**src/rtl/ps2_scancode_rx.sv**
```systemverilog
// PS/2 keyboard receiver: conditions the raw pins, frames and checks 11-bit words, and
// tracks make/break codes to present the currently held key on LED.
module ps2_scancode_rx #(
    parameter int unsigned FILTER_LEN  = 8,
    parameter int unsigned TIMEOUT_CYC = 50000
) (
    input  logic       CLK,
    input  logic       RST,
    input  logic       PS2_CLK,
    input  logic       PS2_DATA,
    output logic [7:0] LED,
    output logic [7:0] RAW,
    output logic       CODE_STB,
    output logic       FRAME_ERR
);

    localparam int unsigned FW = $clog2(FILTER_LEN + 1);
    localparam int unsigned TW = $clog2(TIMEOUT_CYC + 1);

    typedef enum logic [1:0] {StIdle, StRecv, StDone} state_e;

    logic [1:0]    clk_sync_q, dat_sync_q;
    logic          fclk_q, fclk_prev_q;
    logic [FW-1:0] fcnt_q;
    logic          fall, dat;

    state_e        state_q, state_d;
    logic [3:0]    bcnt_q, bcnt_d;
    logic [9:0]    shift_q, shift_d;
    logic [TW-1:0] idle_q, idle_d;
    logic          brk_q, brk_d;
    logic [7:0]    led_q, led_d, raw_q, raw_d;
    logic          stb_q, stb_d, err_q, err_d;

    // Bus idles high, so everything in the input path resets to 1.
    always_ff @(posedge CLK) begin
        if (RST) begin
            clk_sync_q  <= 2'b11;
            dat_sync_q  <= 2'b11;
            fclk_q      <= 1'b1;
            fclk_prev_q <= 1'b1;
            fcnt_q      <= '0;
        end else begin
            clk_sync_q  <= {clk_sync_q[0], PS2_CLK};
            dat_sync_q  <= {dat_sync_q[0], PS2_DATA};
            fclk_prev_q <= fclk_q;
            if (clk_sync_q[1] == fclk_q) begin
                fcnt_q <= '0;
            end else if (fcnt_q == FW'(FILTER_LEN - 1)) begin
                fclk_q <= clk_sync_q[1];
                fcnt_q <= '0;
            end else begin
                fcnt_q <= fcnt_q + FW'(1);
            end
        end
    end

    assign fall = fclk_prev_q & ~fclk_q;
    assign dat  = dat_sync_q[1];

    always_ff @(posedge CLK) begin
        if (RST) begin
            state_q <= StIdle;
            bcnt_q  <= '0;
            shift_q <= '0;
            idle_q  <= '0;
            brk_q   <= 1'b0;
            led_q   <= '0;
            raw_q   <= '0;
            stb_q   <= 1'b0;
            err_q   <= 1'b0;
        end else begin
            state_q <= state_d;
            bcnt_q  <= bcnt_d;
            shift_q <= shift_d;
            idle_q  <= idle_d;
            brk_q   <= brk_d;
            led_q   <= led_d;
            raw_q   <= raw_d;
            stb_q   <= stb_d;
            err_q   <= err_d;
        end
    end

    always_comb begin
        state_d = state_q;
        bcnt_d  = bcnt_q;
        shift_d = shift_q;
        idle_d  = idle_q;
        brk_d   = brk_q;
        led_d   = led_q;
        raw_d   = raw_q;
        stb_d   = 1'b0;
        err_d   = 1'b0;
        unique case (state_q)
            StIdle: begin
                idle_d = '0;
                if (fall && !dat) begin
                    state_d = StRecv;
                    bcnt_d  = 4'd1;
                end
            end
            StRecv: begin
                if (fall) begin
                    shift_d = {dat, shift_q[9:1]};
                    bcnt_d  = bcnt_q + 4'd1;
                    idle_d  = '0;
                    if (bcnt_q == 4'd10) state_d = StDone;
                end else if (idle_q == TW'(TIMEOUT_CYC)) begin
                    state_d = StIdle;
                    bcnt_d  = '0;
                    idle_d  = '0;
                end else begin
                    idle_d = idle_q + TW'(1);
                end
            end
            StDone: begin
                state_d = StIdle;
                bcnt_d  = '0;
                // shift_q holds {stop, parity, data[7:0]}; odd parity over data+parity.
                if (!(^shift_q[8:0]) || !shift_q[9]) begin
                    err_d = 1'b1;
                end else begin
                    stb_d = 1'b1;
                    raw_d = shift_q[7:0];
                    if (shift_q[7:0] == 8'hF0) begin
                        brk_d = 1'b1;
                    end else if (shift_q[7:0] == 8'hE0) begin
                        brk_d = brk_q;
                    end else if (brk_q) begin
                        brk_d = 1'b0;
                        if (shift_q[7:0] == led_q) led_d = 8'h00;
                    end else begin
                        led_d = shift_q[7:0];
                    end
                end
            end
            default: state_d = StIdle;
        endcase
    end

    assign LED       = led_q;
    assign RAW       = raw_q;
    assign CODE_STB  = stb_q;
    assign FRAME_ERR = err_q;

endmodule

```
**config.mk**
```make
export PLATFORM = ihp-sg13g2
export DESIGN_NAME = ps2_scancode_rx
export DESIGN_NICKNAME = d
export VERILOG_FILES = /design/src/rtl/ps2_scancode_rx.sv
export SDC_FILE = /design/constraint.sdc
export NUM_CORES = 1
export LEC_CHECK = 0
export BUFFER_PORTS_ARGS = -buffer_cell sg13g2_buf_2
export CORE_MARGIN = 17
export CORE_UTILIZATION = 64
export DETAILED_ROUTE_END_ITERATION = 16
export PLACE_DENSITY = 0.87
export SLEW_MARGIN = 25
export SYNTH_ARGS = -nofsm -noshare
export SYNTH_HDL_FRONTEND = slang
export SYNTH_SLANG_ARGS = --single-unit
```
**constraint.sdc**
```tcl
create_clock -name CLK -period 3.1 [get_ports CLK]
set_clock_uncertainty 0.2 [all_clocks]
set_input_delay 0.31 -clock CLK [delete_from_list [all_inputs] [get_ports CLK]]
set_output_delay 0.31 -clock CLK [all_outputs]
set_load 0.05 [all_outputs]
```
# Yosys cells after proc, flatten, opt, wreduce, memory -nomap -nowiden
# Cells that the tools add are included.
# word_totals
regBits,61
in_bits,4
output_inout_bits,18
wordCells,74
# classes
n_addsub,3
n_eq_ne,14
muxes,18
bitwise_logic,7
reduce_logical,18
# op_table
op,n
16-bit 2-to-1 mux,2
16-bit case mux with 2 select lines,1
"16-bit by 1-bit adder with 16-bit output, second input constant",1
"16-bit equality test, second input constant",1
"8-bit equality test, second input constant",2
8-bit 2-to-1 mux,2
4-bit 2-to-1 mux,3
4-bit case mux with 3 select lines,1
3-bit AND reduction,3
9-bit XOR reduction,1
"4-bit by 1-bit adder with 4-bit output, second input constant",2
8-bit equality test,1
2-bit 2-to-1 mux,4
"3-bit != test, second input constant",2
1-bit inverter,6
2-bit AND reduction,3
5-bit AND reduction,1
"4-bit by 3-bit equality test with 1-bit output, second input constant",1
"4-bit equality test, second input constant",1
1-bit 2-to-1 mux,4
"2-bit != test, second input constant",2
2-bit case mux with 2 select lines,1
1-bit zero test,3
3-bit nonzero test,1
11 further kinds,11

# Longest topological paths before layout
# Gate-level depths: netlist (run 1).
# depth
word_depth,5
depth_mapped,8
ltp_nobuf,7

# Worst setup path after synthesis (run 1)
# OpenSTA, ideal clock, no wires.
# synth_path
path_type,register to register
from,register shift_q[5]
to,"register led_q[0], in the netlist LED[0]"
setup_time_ps,133
t_arrival_ps,1388
t_required_ps,2767
path_slack_ps,1379
stages_incl_launch_ff,9
path_buffers,1
synth_period_minus_slack_ps,1721
path_cell_list,dfrbpq_1 -> xor2_1 -> xnor2_1 -> xnor2_1 -> mux2_1 -> a221oi_1 -> buf_4 -> o21ai_1 -> o21ai_1
# synth_between
elab_chain_cells,5
word_cells_on_any_way,11
classes_between,4 x eq/ne; 3 x bitwise; 4 x reduce/logical
# synth_lines
element,line,source
"start, declared",29,"logic [9:0] shift_q, shift_d;"
"start signal, assigned",75,shift_q <= shift_d;
"parallel branches: the longest is 4 deep, another holds 8-bit equality test",--,
5-bit AND reduction (no line) (*),--,
"end signal, assigned",78,led_q <= led_d;
"end, declared",32,"logic [7:0] led_q, led_d, raw_q, raw_d;"
# Every way passes the cells marked *.
# A chain may end at the register's enable or synchronous reset.

# Worst setup path in the final report (run 1)
# layout_path
from,register shift_q[5]
to,"register raw_q[7], in the netlist RAW[7]"
# layout_between
elab_chain_cells,5
# layout_lines
element,line,source
9-bit XOR reduction,121,if (!(^shift_q[8:0]) || !shift_q[9]) begin
1-bit zero test,121,
1-bit logical OR,121,
1-bit inverter (no line),--,
2-bit AND reduction (no line),--,
"end signal, assigned",79,raw_q <= raw_d;
"end, declared",32,
# Every way passes these cells.

==> metrics.cfg, run 1 <==
[run_status]
run_status=finished with violations
violations=max-fanout violations

[synth]
yosys_register_bits=61
synth_common_cells=sg13g2_dfrbpq_1 (61), sg13g2_nand2_1 (44), sg13g2_a21oi_1 (35)
syn-mean-instance-area_um2=16.4
post_synth_main_area_contributors=sg13g2_dfrbpq_1 (53%), sg13g2_nand2_1 (5.7%), sg13g2_a21oi_1 (5.6%)
synth.most_common_cell=sg13g2_dfrbpq_1
mappedNetlistArea_mm2=0.00562
yosysWarningCount=1
synth.top_cell.area_share_pct=53.2
ys_seq_area_share_pct=53.2
synth_top_area_cell=sg13g2_dfrbpq_1
synthDistinctLibCells=29
synth_top_flop_cell=sg13g2_dfrbpq_1
netlist_instances=343

[drt]
drt_pass1_iterations=4
dr_total_vias=2507
drt-initial-drc-count=91
avgViaCountPerCell=5.56
route.detailed.wl_per_inst_um=20.0
drt-total-wl_um=9020
residual_antenna_violating_net_count_after_detailed_routing=0
drcViolationCount=0

[power]
clock_power_share_pct=35.9
power.total_uw=1700
max_rail_drop_vdd_uv=3870
switching_share_pct=14.3
power.density_cell_area_mw_per_mm2=253
switching_power_uw=243
cell_internal_pwr_uw=1460
p_leak_uw=0.145
seq_power_share_pct=62.4
power.share.combinational_pct=1.7

[finish]
area_delta_synth_final_pct=19.8
final_cell_area_mm2=0.00673
final_layout_size_suffix_gt1_share_pct=8.87
num_antenna_cells=0
fin_nets=454

[clock_tree]
postCtsSetupRepairBufs=0
clkLatencyLatePin_ns=0.33
clkTransAtPathRegs_ns=0.03
cts_num_sinks=61
postCtsHoldBufs=4
ctsHtreeMaxLevel=4
ctsResizeCount=0
cts_made_buffers=17
clock_path_buffers=2
cts_root_buf=sg13g2_buf_4
tritoncts=done

[sta]
setup_total_negative_slack_ns=0
rsz0062_at_grt=false
hold_viol=0
finalSetupViolCount=0
timing.final.max_slew_violations=0
finalWorstSetupSlack_ns=1.08
final.min_clock_period_ns=2.02
max-slew-margin-rel_pct=85.8
clock.fmax_mhz=495
tightest_slew_ns=0.356
pins_over_their_fanout_limit=1
fin_crit_sh_pct=65.2

[floorplan]
die_area_mm2=0.0163
io_pins=22
num_tap_cells=0
die_height_um=128
core-area_mm2=0.00845
std_cell_rows=24
chipWidth_um=128
start_util_pct=66.5

[critical_path]
regToRegStartpoint=shift_q[5]
r2r.worst_path.cells=9
cp-startpoint=shift_q[5]
worst-path-max-fanout=8
setup.worst_path.end=RAW[7]
cpMostUsedCell=sg13g2_xnor2_1
cp.arrival_ns=2.02
critical_path.slowest_cell=sg13g2_dfrbpq_1
reg2reg_setup_slack_ns=1.08
number_of_buffers_and_inverters_on_the_critical_path=2
timing.setup.critical_path_class=flop to flop
cp_num_cells=9
critical_path.endpoint_type=flop
cp_top_family=XOR/XNOR gates
cp_cell_sequence=xor2_1, xnor2_1, xnor2_1, xnor2_1, nor2b_2, buf_1, buf_1, nand2b_1, a21oi_1
timing.rr.end=RAW[7]
critical-path-max-stage-delay_ns=0.26
required_time_of_the_worst_setup_path_ns=3.10
critPathLaunchType=flop

[global_route]
grt_pass1_vias=2482
groute.usage.overall_pct=8.33
grt_antenna_before_repair=0
grt_remaining_overflow=0
grt_max_degree=17
grt_pass1_wl_um=15100

[placed_design]
detailedPlace.worstSlack_ns=1.12
port_buffers=21
detailed_place_hpwl_um=6520
detailed_place.area_mm2=0.00626
final_gp_congestion=0.470

[flow_run]
drv.max_cap_violation_count=0

[min_path]
worst_hold_startpoint=clk_sync_q[0]
min-delay-path-class=flop to flop

## layout make-up
class | instances | area, um^2
flip-flops and latches | 61 | 2990
fillers | 343 | 1710
clock buffers | 17 | 392
clock inverters | 3 | 16.3
repair buffers | 43 | 386
inverters | 17 | 92.5
tie cells | 61 | 443
multi-input cells | 249 | 2410
## power groups by stage
stage               Sequential (uW)  Clock, uW  Combinational, uW
global placement               1070          0               23.9
detailed placement             1070          0               24.3
finish                         1060        611               29.2
floorplan                      1070          0               16.1
global route                   1060        656               32.9
CTS                            1060        621               27.7
## flip-flops by register name (all words and copies together) (netlist names)
signal,count
fclk_prev_q,1
bcnt_q,4
FRAME_ERR,1
LED,8
shift_q,10
dat_sync_q,2
state_q,2
fclk_q,1
fcnt_q,4
idle_q,16
clk_sync_q,2
brk_q,1
CODE_STB,1
RAW,8
## logic make-up after synthesis
family	share of synthesized area [%]
AOI/OAI and AO/OA	11.4
xor gates and xnor gates	6.97
buffers and inverters	3.74
DFF	53.2
muxes	0.678
other	0.129
and+or+nand+nor	23.9
## cells in the final DEF, fill, tap and decap left out, types with 11 or more instances in the layout
master	synthesis	final
sg13g2_dfrbpq_1	61	61
sg13g2_tiehi	1	61
sg13g2_nand2_1	44	44
sg13g2_a21oi_1	35	35
sg13g2_nor2_1	30	30
sg13g2_o21ai_1	26	26
sg13g2_buf_2	1	21
sg13g2_inv_1	17	20
sg13g2_buf_1	13	18
sg13g2_xor2_1	16	16
sg13g2_buf_8	0	16
sg13g2_nand2b_1	15	15
sg13g2_nand3b_1	12	12
sg13g2_xnor2_1	11	11
## worst register-to-register path, stage by stage (launching register included)
cell and delay, ns:
sg13g2_dfrbpq_1 0.26, sg13g2_xor2_1 0.17, sg13g2_xnor2_1 0.17, sg13g2_xnor2_1 0.24, sg13g2_xnor2_1 0.15, sg13g2_nor2b_2 0.15
sg13g2_buf_1 0.17, sg13g2_buf_1 0.19, sg13g2_nand2b_1 0.12, sg13g2_a21oi_1 0.07
## routing by layer
layer   wire, um  global-route usage (%)
Metal2      4920                    21.7
Metal3      3840                    12.7
Metal4       257                       0
Metal5         2                       0
## how the worst min path moves through the flow
stage	cells past startpoint	slack, ns	to
3_5_place_dp	1	0.07	dat_sync_q[1]
5_1_grt	1	0.11	clk_sync_q[1]
6_report	1	0.09	clk_sync_q[1]
3_3_place_gp	1	0.07	dat_sync_q[1]
4_1_cts	1	0.09	clk_sync_q[1]
2_1_floorplan	1	0.07	clk_sync_q[1]
## per-stage QoR
step	std cells	hold slack (ns)	utilization [%]
after floorplan	403	0.0665	-
after global placement	427	0.0700	74.1
after detailed placement	427	0.0715	74.1
after CTS	451	0.0923	79.7
after global routing	451	0.109	79.7
final	451	0.0907	79.7
Power figures use the tool's default switching activity.
==> run 2, diff against run 1 <==
--- a/config.mk
+++ b/config.mk
@@ -5,11 +5,12 @@
 export SDC_FILE = /design/constraint.sdc
 export NUM_CORES = 1
 export LEC_CHECK = 0
+export ABC_AREA = 1
 export BUFFER_PORTS_ARGS = -buffer_cell sg13g2_buf_2
 export CORE_MARGIN = 17
-export CORE_UTILIZATION = 64
+export CORE_UTILIZATION = 53
 export DETAILED_ROUTE_END_ITERATION = 16
-export PLACE_DENSITY = 0.87
+export PLACE_DENSITY = 0.77
 export SLEW_MARGIN = 25
 export SYNTH_ARGS = -nofsm -noshare
 export SYNTH_HDL_FRONTEND = slang
==> constraint.sdc (replaced) <==
create_clock -name CLK -period 1.85 [get_ports CLK]
set_clock_uncertainty 0.2 [all_clocks]
set_input_delay 0.185 -clock CLK [delete_from_list [all_inputs] [get_ports CLK]]
set_output_delay 0.185 -clock CLK [all_outputs]
set_load 0.05 [all_outputs]
==> run 2 against run 1 <==
Effect of this change:
- the flow still finishes with violations (max-fanout violations)
- combinational power increased by 31%
- via count decreased by 3.7%
- clock power increased by 67%
- critical path type unchanged
- highest routed layer is now Metal4
==> metrics.cfg, run 2 <==
[global_route]
grt_pass1_wl_um=14300
grt_max_degree=17
groute.usage.overall_pct=7.16
grt_pass1_vias=2455
grt_antenna_before_repair=0
grt_remaining_overflow=0

[clock_tree]
postCtsHoldBufs=3
cts_made_buffers=17
clock_path_buffers=2
ctsHtreeMaxLevel=4
postCtsSetupRepairBufs=0
cts_root_buf=sg13g2_buf_4
ctsResizeCount=0
clkLatencyLatePin_ns=0.33
tritoncts=done
clkTransAtPathRegs_ns=0.03
cts_num_sinks=61

[synth]
synth_common_cells=sg13g2_dfrbpq_1 (61), sg13g2_a21oi_1 (44), sg13g2_nand2_1 (41)
yosysWarningCount=1
post_synth_main_area_contributors=sg13g2_dfrbpq_1 (55%), sg13g2_a21oi_1 (7.4%), sg13g2_nand2_1 (5.5%)
syn-mean-instance-area_um2=16.0
synthDistinctLibCells=26
synth_top_flop_cell=sg13g2_dfrbpq_1
yosys_register_bits=61
synth_top_area_cell=sg13g2_dfrbpq_1
ys_seq_area_share_pct=55.4
mappedNetlistArea_mm2=0.00539
synth.top_cell.area_share_pct=55.4
synth.most_common_cell=sg13g2_dfrbpq_1
netlist_instances=338

[critical_path]
critical_path.endpoint_type=flop
cp.arrival_ns=1.66
required_time_of_the_worst_setup_path_ns=1.85
regToRegStartpoint=shift_q[7]
critical-path-max-stage-delay_ns=0.25
worst-path-max-fanout=8
cp_cell_sequence=inv_2, nand2_2, nand3_1, nand2_1, nand2_1, nand3_1, nand2_2, nor3_2, buf_1, buf_1, o21ai_1, a21oi_1
critPathLaunchType=flop
number_of_buffers_and_inverters_on_the_critical_path=3
r2r.worst_path.cells=12
timing.rr.end=RAW[5]
critical_path.slowest_cell=sg13g2_dfrbpq_1
reg2reg_setup_slack_ns=0.19
timing.setup.critical_path_class=flop to flop
cp_top_family=simple AND/OR/NAND/NOR gates

[drt]
drt_pass1_iterations=4
drt-initial-drc-count=194
detailroute.wirelength.metal3_um=3770
route.detailed.wl_per_inst_um=19.2
detailroute.wirelength.metal4_um=147
avgViaCountPerCell=5.40
dr_total_vias=2413
residual_antenna_violating_net_count_after_detailed_routing=0
drcViolationCount=0
drt-total-wl_um=8570
wirelength_metal2_um=4650

[finish]
fill_cell_instance_count_of_the_final_layout=503
final_layout_size_suffix_gt1_share_pct=11.4
finish.utilization_pct=66.0
largest_reg_flops=16
fin_nets=450
area_delta_synth_final_pct=20.7
largest-register=idle_q
layout_common_cells=sg13g2_dfrbpq_1 (61), sg13g2_tiehi (61), sg13g2_a21oi_1 (44)
num_antenna_cells=0
reg_top3=idle_q x16, shift_q x10

[floorplan]
start_util_pct=54.7
io_pins=22
die_area_mm2=0.0182
chipWidth_um=135
num_tap_cells=0
core-area_mm2=0.00986
die_height_um=135
std_cell_rows=26

[placed_design]
final_gp_congestion=0.463
detailed_place_hpwl_um=6490
port_buffers=21

[power]
switching_power_uw=390
max_rail_drop_vdd_uv=3260
seq_power_share_pct=62.7
switching_share_pct=13.8
p_leak_uw=0.237
cell_internal_pwr_uw=2440
power.density_cell_area_mw_per_mm2=435
power.share.combinational_pct=1.4
clock_power_share_pct=35.9

[run_status]
run_status=finished with violations
violations=max-fanout violations

[min_path]
hold-path-cell-count=1
worst_hold_startpoint=clk_sync_q[0]
min-delay-path-class=flop to flop
hold_path_end=clk_sync_q[1]

[flow_run]
drv.max_cap_violation_count=0

[sta]
max-slew-margin-rel_pct=87.6
hold_viol=0
clock.fmax_mhz=603
tightest_slew_ns=0.312
fin_crit_sh_pct=89.7
pins_over_their_fanout_limit=1
final.min_clock_period_ns=1.66
setup_total_negative_slack_ns=0
finalSetupViolCount=0
rsz0062_at_grt=false
timing.final.max_slew_violations=0

## run 2: logic make-up after synthesis
logic type      synth area share (%)
other cells                    0.135
simple gates                    21.6
buf+inv                         5.69
compound gates                  12.9
xor+xnor                        4.31
flops                           55.4
## run 2: final cells by class
cell class                      count  area (um^2)  share of cell area, %
Tie cell                           61          443                   6.80
Clock inverter                      3         16.3                  0.251
Clock buffer                       17          392                   6.02
Timing Repair Buffer               40          356                   5.47
Inverter                           40          221                   3.40
Multi-Input combinational cell    225         2090                   32.1
Sequential cell                    61         2990                   45.9
## run 2: power groups by stage
stage               registers [uW]  clock network, uW  logic (uW)
floorplan                     1790                  0        24.1
global placement              1790                  0        31.3
detailed placement            1790                  0        31.9
CTS                           1780               1040        35.8
global route                  1770               1110        43.5
finish                        1780               1020        38.3
## run 2: worst reg2reg max path: stages (launching register included)
cell and delay, ns:
sg13g2_dfrbpq_1 0.25, sg13g2_inv_2 0.07, sg13g2_nand2_2 0.04, sg13g2_nand3_1 0.09
sg13g2_nand2_1 0.06, sg13g2_nand2_1 0.07, sg13g2_nand3_1 0.06, sg13g2_nand2_2 0.06
sg13g2_nor3_2 0.11, sg13g2_buf_1 0.16, sg13g2_buf_1 0.19, sg13g2_o21ai_1 0.09
sg13g2_a21oi_1 0.08
## run 2: metrics by stage
stage | setup slack, ns | power, uW | cell area, um^2 | hold slack (ns) | instances
global route | 0.0699 | 2930 | 6510 | 0.0778 | 447
global placement | 0.294 | 1820 | 6050 | 0.0543 | 424
floorplan | 0.455 | 1820 | 5830 | 0.0442 | 398
CTS | 0.194 | 2850 | 6510 | 0.0716 | 447
finish | 0.191 | 2830 | 6510 | 0.0689 | 447
detailed placement | 0.212 | 1820 | 6050 | 0.0631 | 424
## run 2: worst max path at each step
stage | startpoint | to | slack, ns | cells past startpoint
2_1_floorplan | shift_q[7] | LED[3] | 0.46 | 11
3_3_place_gp | shift_q[7] | RAW[7] | 0.29 | 12
3_5_place_dp | shift_q[7] | RAW[5] | 0.21 | 12
4_1_cts | shift_q[7] | RAW[5] | 0.19 | 12
5_1_grt | state_q[1] | idle_q[4] | 0.07 | 9
6_report | shift_q[7] | RAW[5] | 0.19 | 12
## run 2: metal layers
| layer | GRT usage [%] | share of wire (%) |
|---|---|---|
| Metal2 | 18.3 | 54 |
| Metal3 | 11.1 | 44 |
| Metal4 | 0 | 1.7 |
| Metal5 | 0 | 0 |
==> run 3, diff against run 2 <==
--- a/config.mk
+++ b/config.mk
@@ -8,9 +8,9 @@
 export ABC_AREA = 1
 export BUFFER_PORTS_ARGS = -buffer_cell sg13g2_buf_2
 export CORE_MARGIN = 17
-export CORE_UTILIZATION = 53
+export CORE_UTILIZATION = 59
 export DETAILED_ROUTE_END_ITERATION = 16
-export PLACE_DENSITY = 0.77
+export PLACE_DENSITY = 0.81
 export SLEW_MARGIN = 25
 export SYNTH_ARGS = -nofsm -noshare
 export SYNTH_HDL_FRONTEND = slang
==> constraint.sdc (replaced) <==
create_clock -name CLK -period 1.9 [get_ports CLK]
set_clock_uncertainty 0.2 [all_clocks]
set_input_delay 0.19 -clock CLK [delete_from_list [all_inputs] [get_ports CLK]]
set_output_delay 0.19 -clock CLK [all_outputs]
set_load 0.05 [all_outputs]
==> run 3 against run 2 <==
Effect of this change:
- critical endpoint unchanged
- clock-buffer cell count did not move
- clock power barely moved
- final cell count rose by 0.89%
- critical path type unchanged
- flip-flop and latch count did not move
- largest power group unchanged
- utilization rose by 9.9 points
- the flow still finishes with violations (max-fanout violations)
- design area rose by 0.59%
- first-iteration DRC count fell by 35%
==> metrics.cfg, run 3 (synthesis results as in run 2) <==
[sta]
timing.final.max_slew_violations=0
hold_viol=0
pins_over_their_fanout_limit=1
rsz0062_at_grt=false
max-slew-margin-rel_pct=87.6
final.min_clock_period_ns=1.69
tightest_slew_ns=0.311
fin_crit_sh_pct=88.8
finalWorstSetupSlack_ns=0.213
finalSetupViolCount=0
clock.fmax_mhz=593
setup_total_negative_slack_ns=0

[run_status]
run_status=finished with violations
violations=max-fanout violations

[placed_design]
port_buffers=21
detailedPlace.worstSlack_ns=0.245
detailed_place_hpwl_um=6620
final_gp_congestion=0.466

[critical_path]
critical_path.slowest_cell=sg13g2_dfrbpq_1
cp_top_family=buffers and inverters
required_time_of_the_worst_setup_path_ns=1.91
worst-path-max-fanout=8
number_of_buffers_and_inverters_on_the_critical_path=4
cp_cell_sequence=inv_2, nand2_2, nand3_1, nand2_1, nand2_1, nand3_1, nand2_2, nor3_2, buf_1, buf_1, buf_1, a21oi_1
critical-path-max-stage-delay_ns=0.25
regToRegStartpoint=shift_q[7]
cp.arrival_ns=1.70
r2r.worst_path.cells=12
cpMostUsedCell=sg13g2_buf_1
timing.setup.critical_path_class=flop to flop
cp-startpoint=shift_q[7]
critical_path.endpoint_type=flop
critPathLaunchType=flop
cp_num_cells=12

[clock_tree]
cts_root_buf=sg13g2_buf_4
cts_made_buffers=17
clock_path_buffers=2
postCtsSetupRepairBufs=0
clkLatencyLatePin_ns=0.33
clkTransAtPathRegs_ns=0.03
ctsResizeCount=0
tritoncts=done
ctsHtreeMaxLevel=4
cts_num_sinks=61

[power]
max_rail_drop_vdd_uv=4290
power.density_cell_area_mw_per_mm2=423
p_leak_uw=0.164

[floorplan]
io_pins=22
chipWidth_um=130
core-area_mm2=0.00862
start_util_pct=62.5
die_area_mm2=0.0168
std_cell_rows=24
die_height_um=130
num_tap_cells=0

[drt]
drcViolationCount=0
drt_pass1_iterations=5
detailroute.wirelength.metal4_um=267
detailroute.wirelength.metal3_um=4020
avgViaCountPerCell=5.49
top_layer=Metal5
route.detailed.wl_per_inst_um=20.0
drt-initial-drc-count=126
drt-total-wl_um=9000
wirelength_metal2_um=4700
residual_antenna_violating_net_count_after_detailed_routing=0
dr_total_vias=2478

[global_route]
grt_pass1_wl_um=14600
groute.usage.overall_pct=7.77
grt_pass1_vias=2569
grt_antenna_before_repair=0
grt_max_degree=17
grt_remaining_overflow=0

[finish]
final_layout_size_suffix_gt1_share_pct=11.3
layout_common_cells=sg13g2_dfrbpq_1 (61), sg13g2_tiehi (61), sg13g2_a21oi_1 (44)
num_antenna_cells=0
area_delta_synth_final_pct=21.4
largest-register=idle_q
multi_input_comb_area_mm2=0.00209
finish.utilization_pct=75.9
reg_top3=idle_q x16, shift_q x10
seq_area_mm2=0.00299
fin_nets=454
fill_cell_instance_count_of_the_final_layout=373
largest_reg_flops=16

[flow_run]
drv.max_cap_violation_count=0

[min_path]
worst_hold_startpoint=dat_sync_q[0]
min-delay-path-class=flop to flop
hold-path-cell-count=1

[run 3: worst paths after layout]
check | endpoint | slack (ns)
setup / recovery | RAW[5] | 0.21
hold reg to reg | dat_sync_q[1] | 0.07
setup reg to reg | RAW[5] | 0.21
hold / removal | dat_sync_q[1] | 0.07
[run 3: worst register-to-register path, stage delays in order, from the launching register on]
cell             delay (ns)
sg13g2_dfrbpq_1        0.25
sg13g2_inv_2           0.07
sg13g2_nand2_2         0.05
sg13g2_nand3_1         0.09
sg13g2_nand2_1         0.06
sg13g2_nand2_1         0.07
sg13g2_nand3_1         0.06
sg13g2_nand2_2         0.06
sg13g2_nor3_2          0.10
sg13g2_buf_1           0.19
sg13g2_buf_1           0.19
sg13g2_buf_1           0.11
sg13g2_a21oi_1         0.06
[run 3: cell type report]
| cell class | instances | share of cell area (%) |
|---|---|---|
| flip-flops and latches | 61 | 45.7 |
| clock buffers | 17 | 5.99 |
| repair buffers | 44 | 6.02 |
| clock inverters | 3 | 0.250 |
| inverters | 40 | 3.38 |
| tie cells | 61 | 6.76 |
| multi-input cells | 225 | 31.9 |
[run 3: metrics by stage]
step | hold slack, ns | total power, uW | area [um^2] | std cells
floorplan | 0.0442 | 1770 | 5830 | 398
global placement | 0.0559 | 1780 | 6070 | 427
detailed placement | 0.0614 | 1780 | 6070 | 427
CTS | 0.0710 | 2780 | 6540 | 451
global route | 0.0863 | 2850 | 6540 | 451
finish | 0.0671 | 2770 | 6540 | 451
[run 3: timing repair]
item                                    4_1_cts  5_1_grt
endpoints found under the hold margin         6        0
hold buffers                                  4        0
endpoints found under the setup margin        0        0
[run 3: metal layers]
metal   global-route usage [%]  vias up
Metal1                       -     1338
Metal2                    19.1     1093
Metal3                    12.6       45
Metal4                   0.304        2
Metal5                       0        -
[run 3: power by group]
group	switching, uW	internal, uW
registers	1.27	1730
clock network	360	638
logic	28.4	10.9
total	390	2380
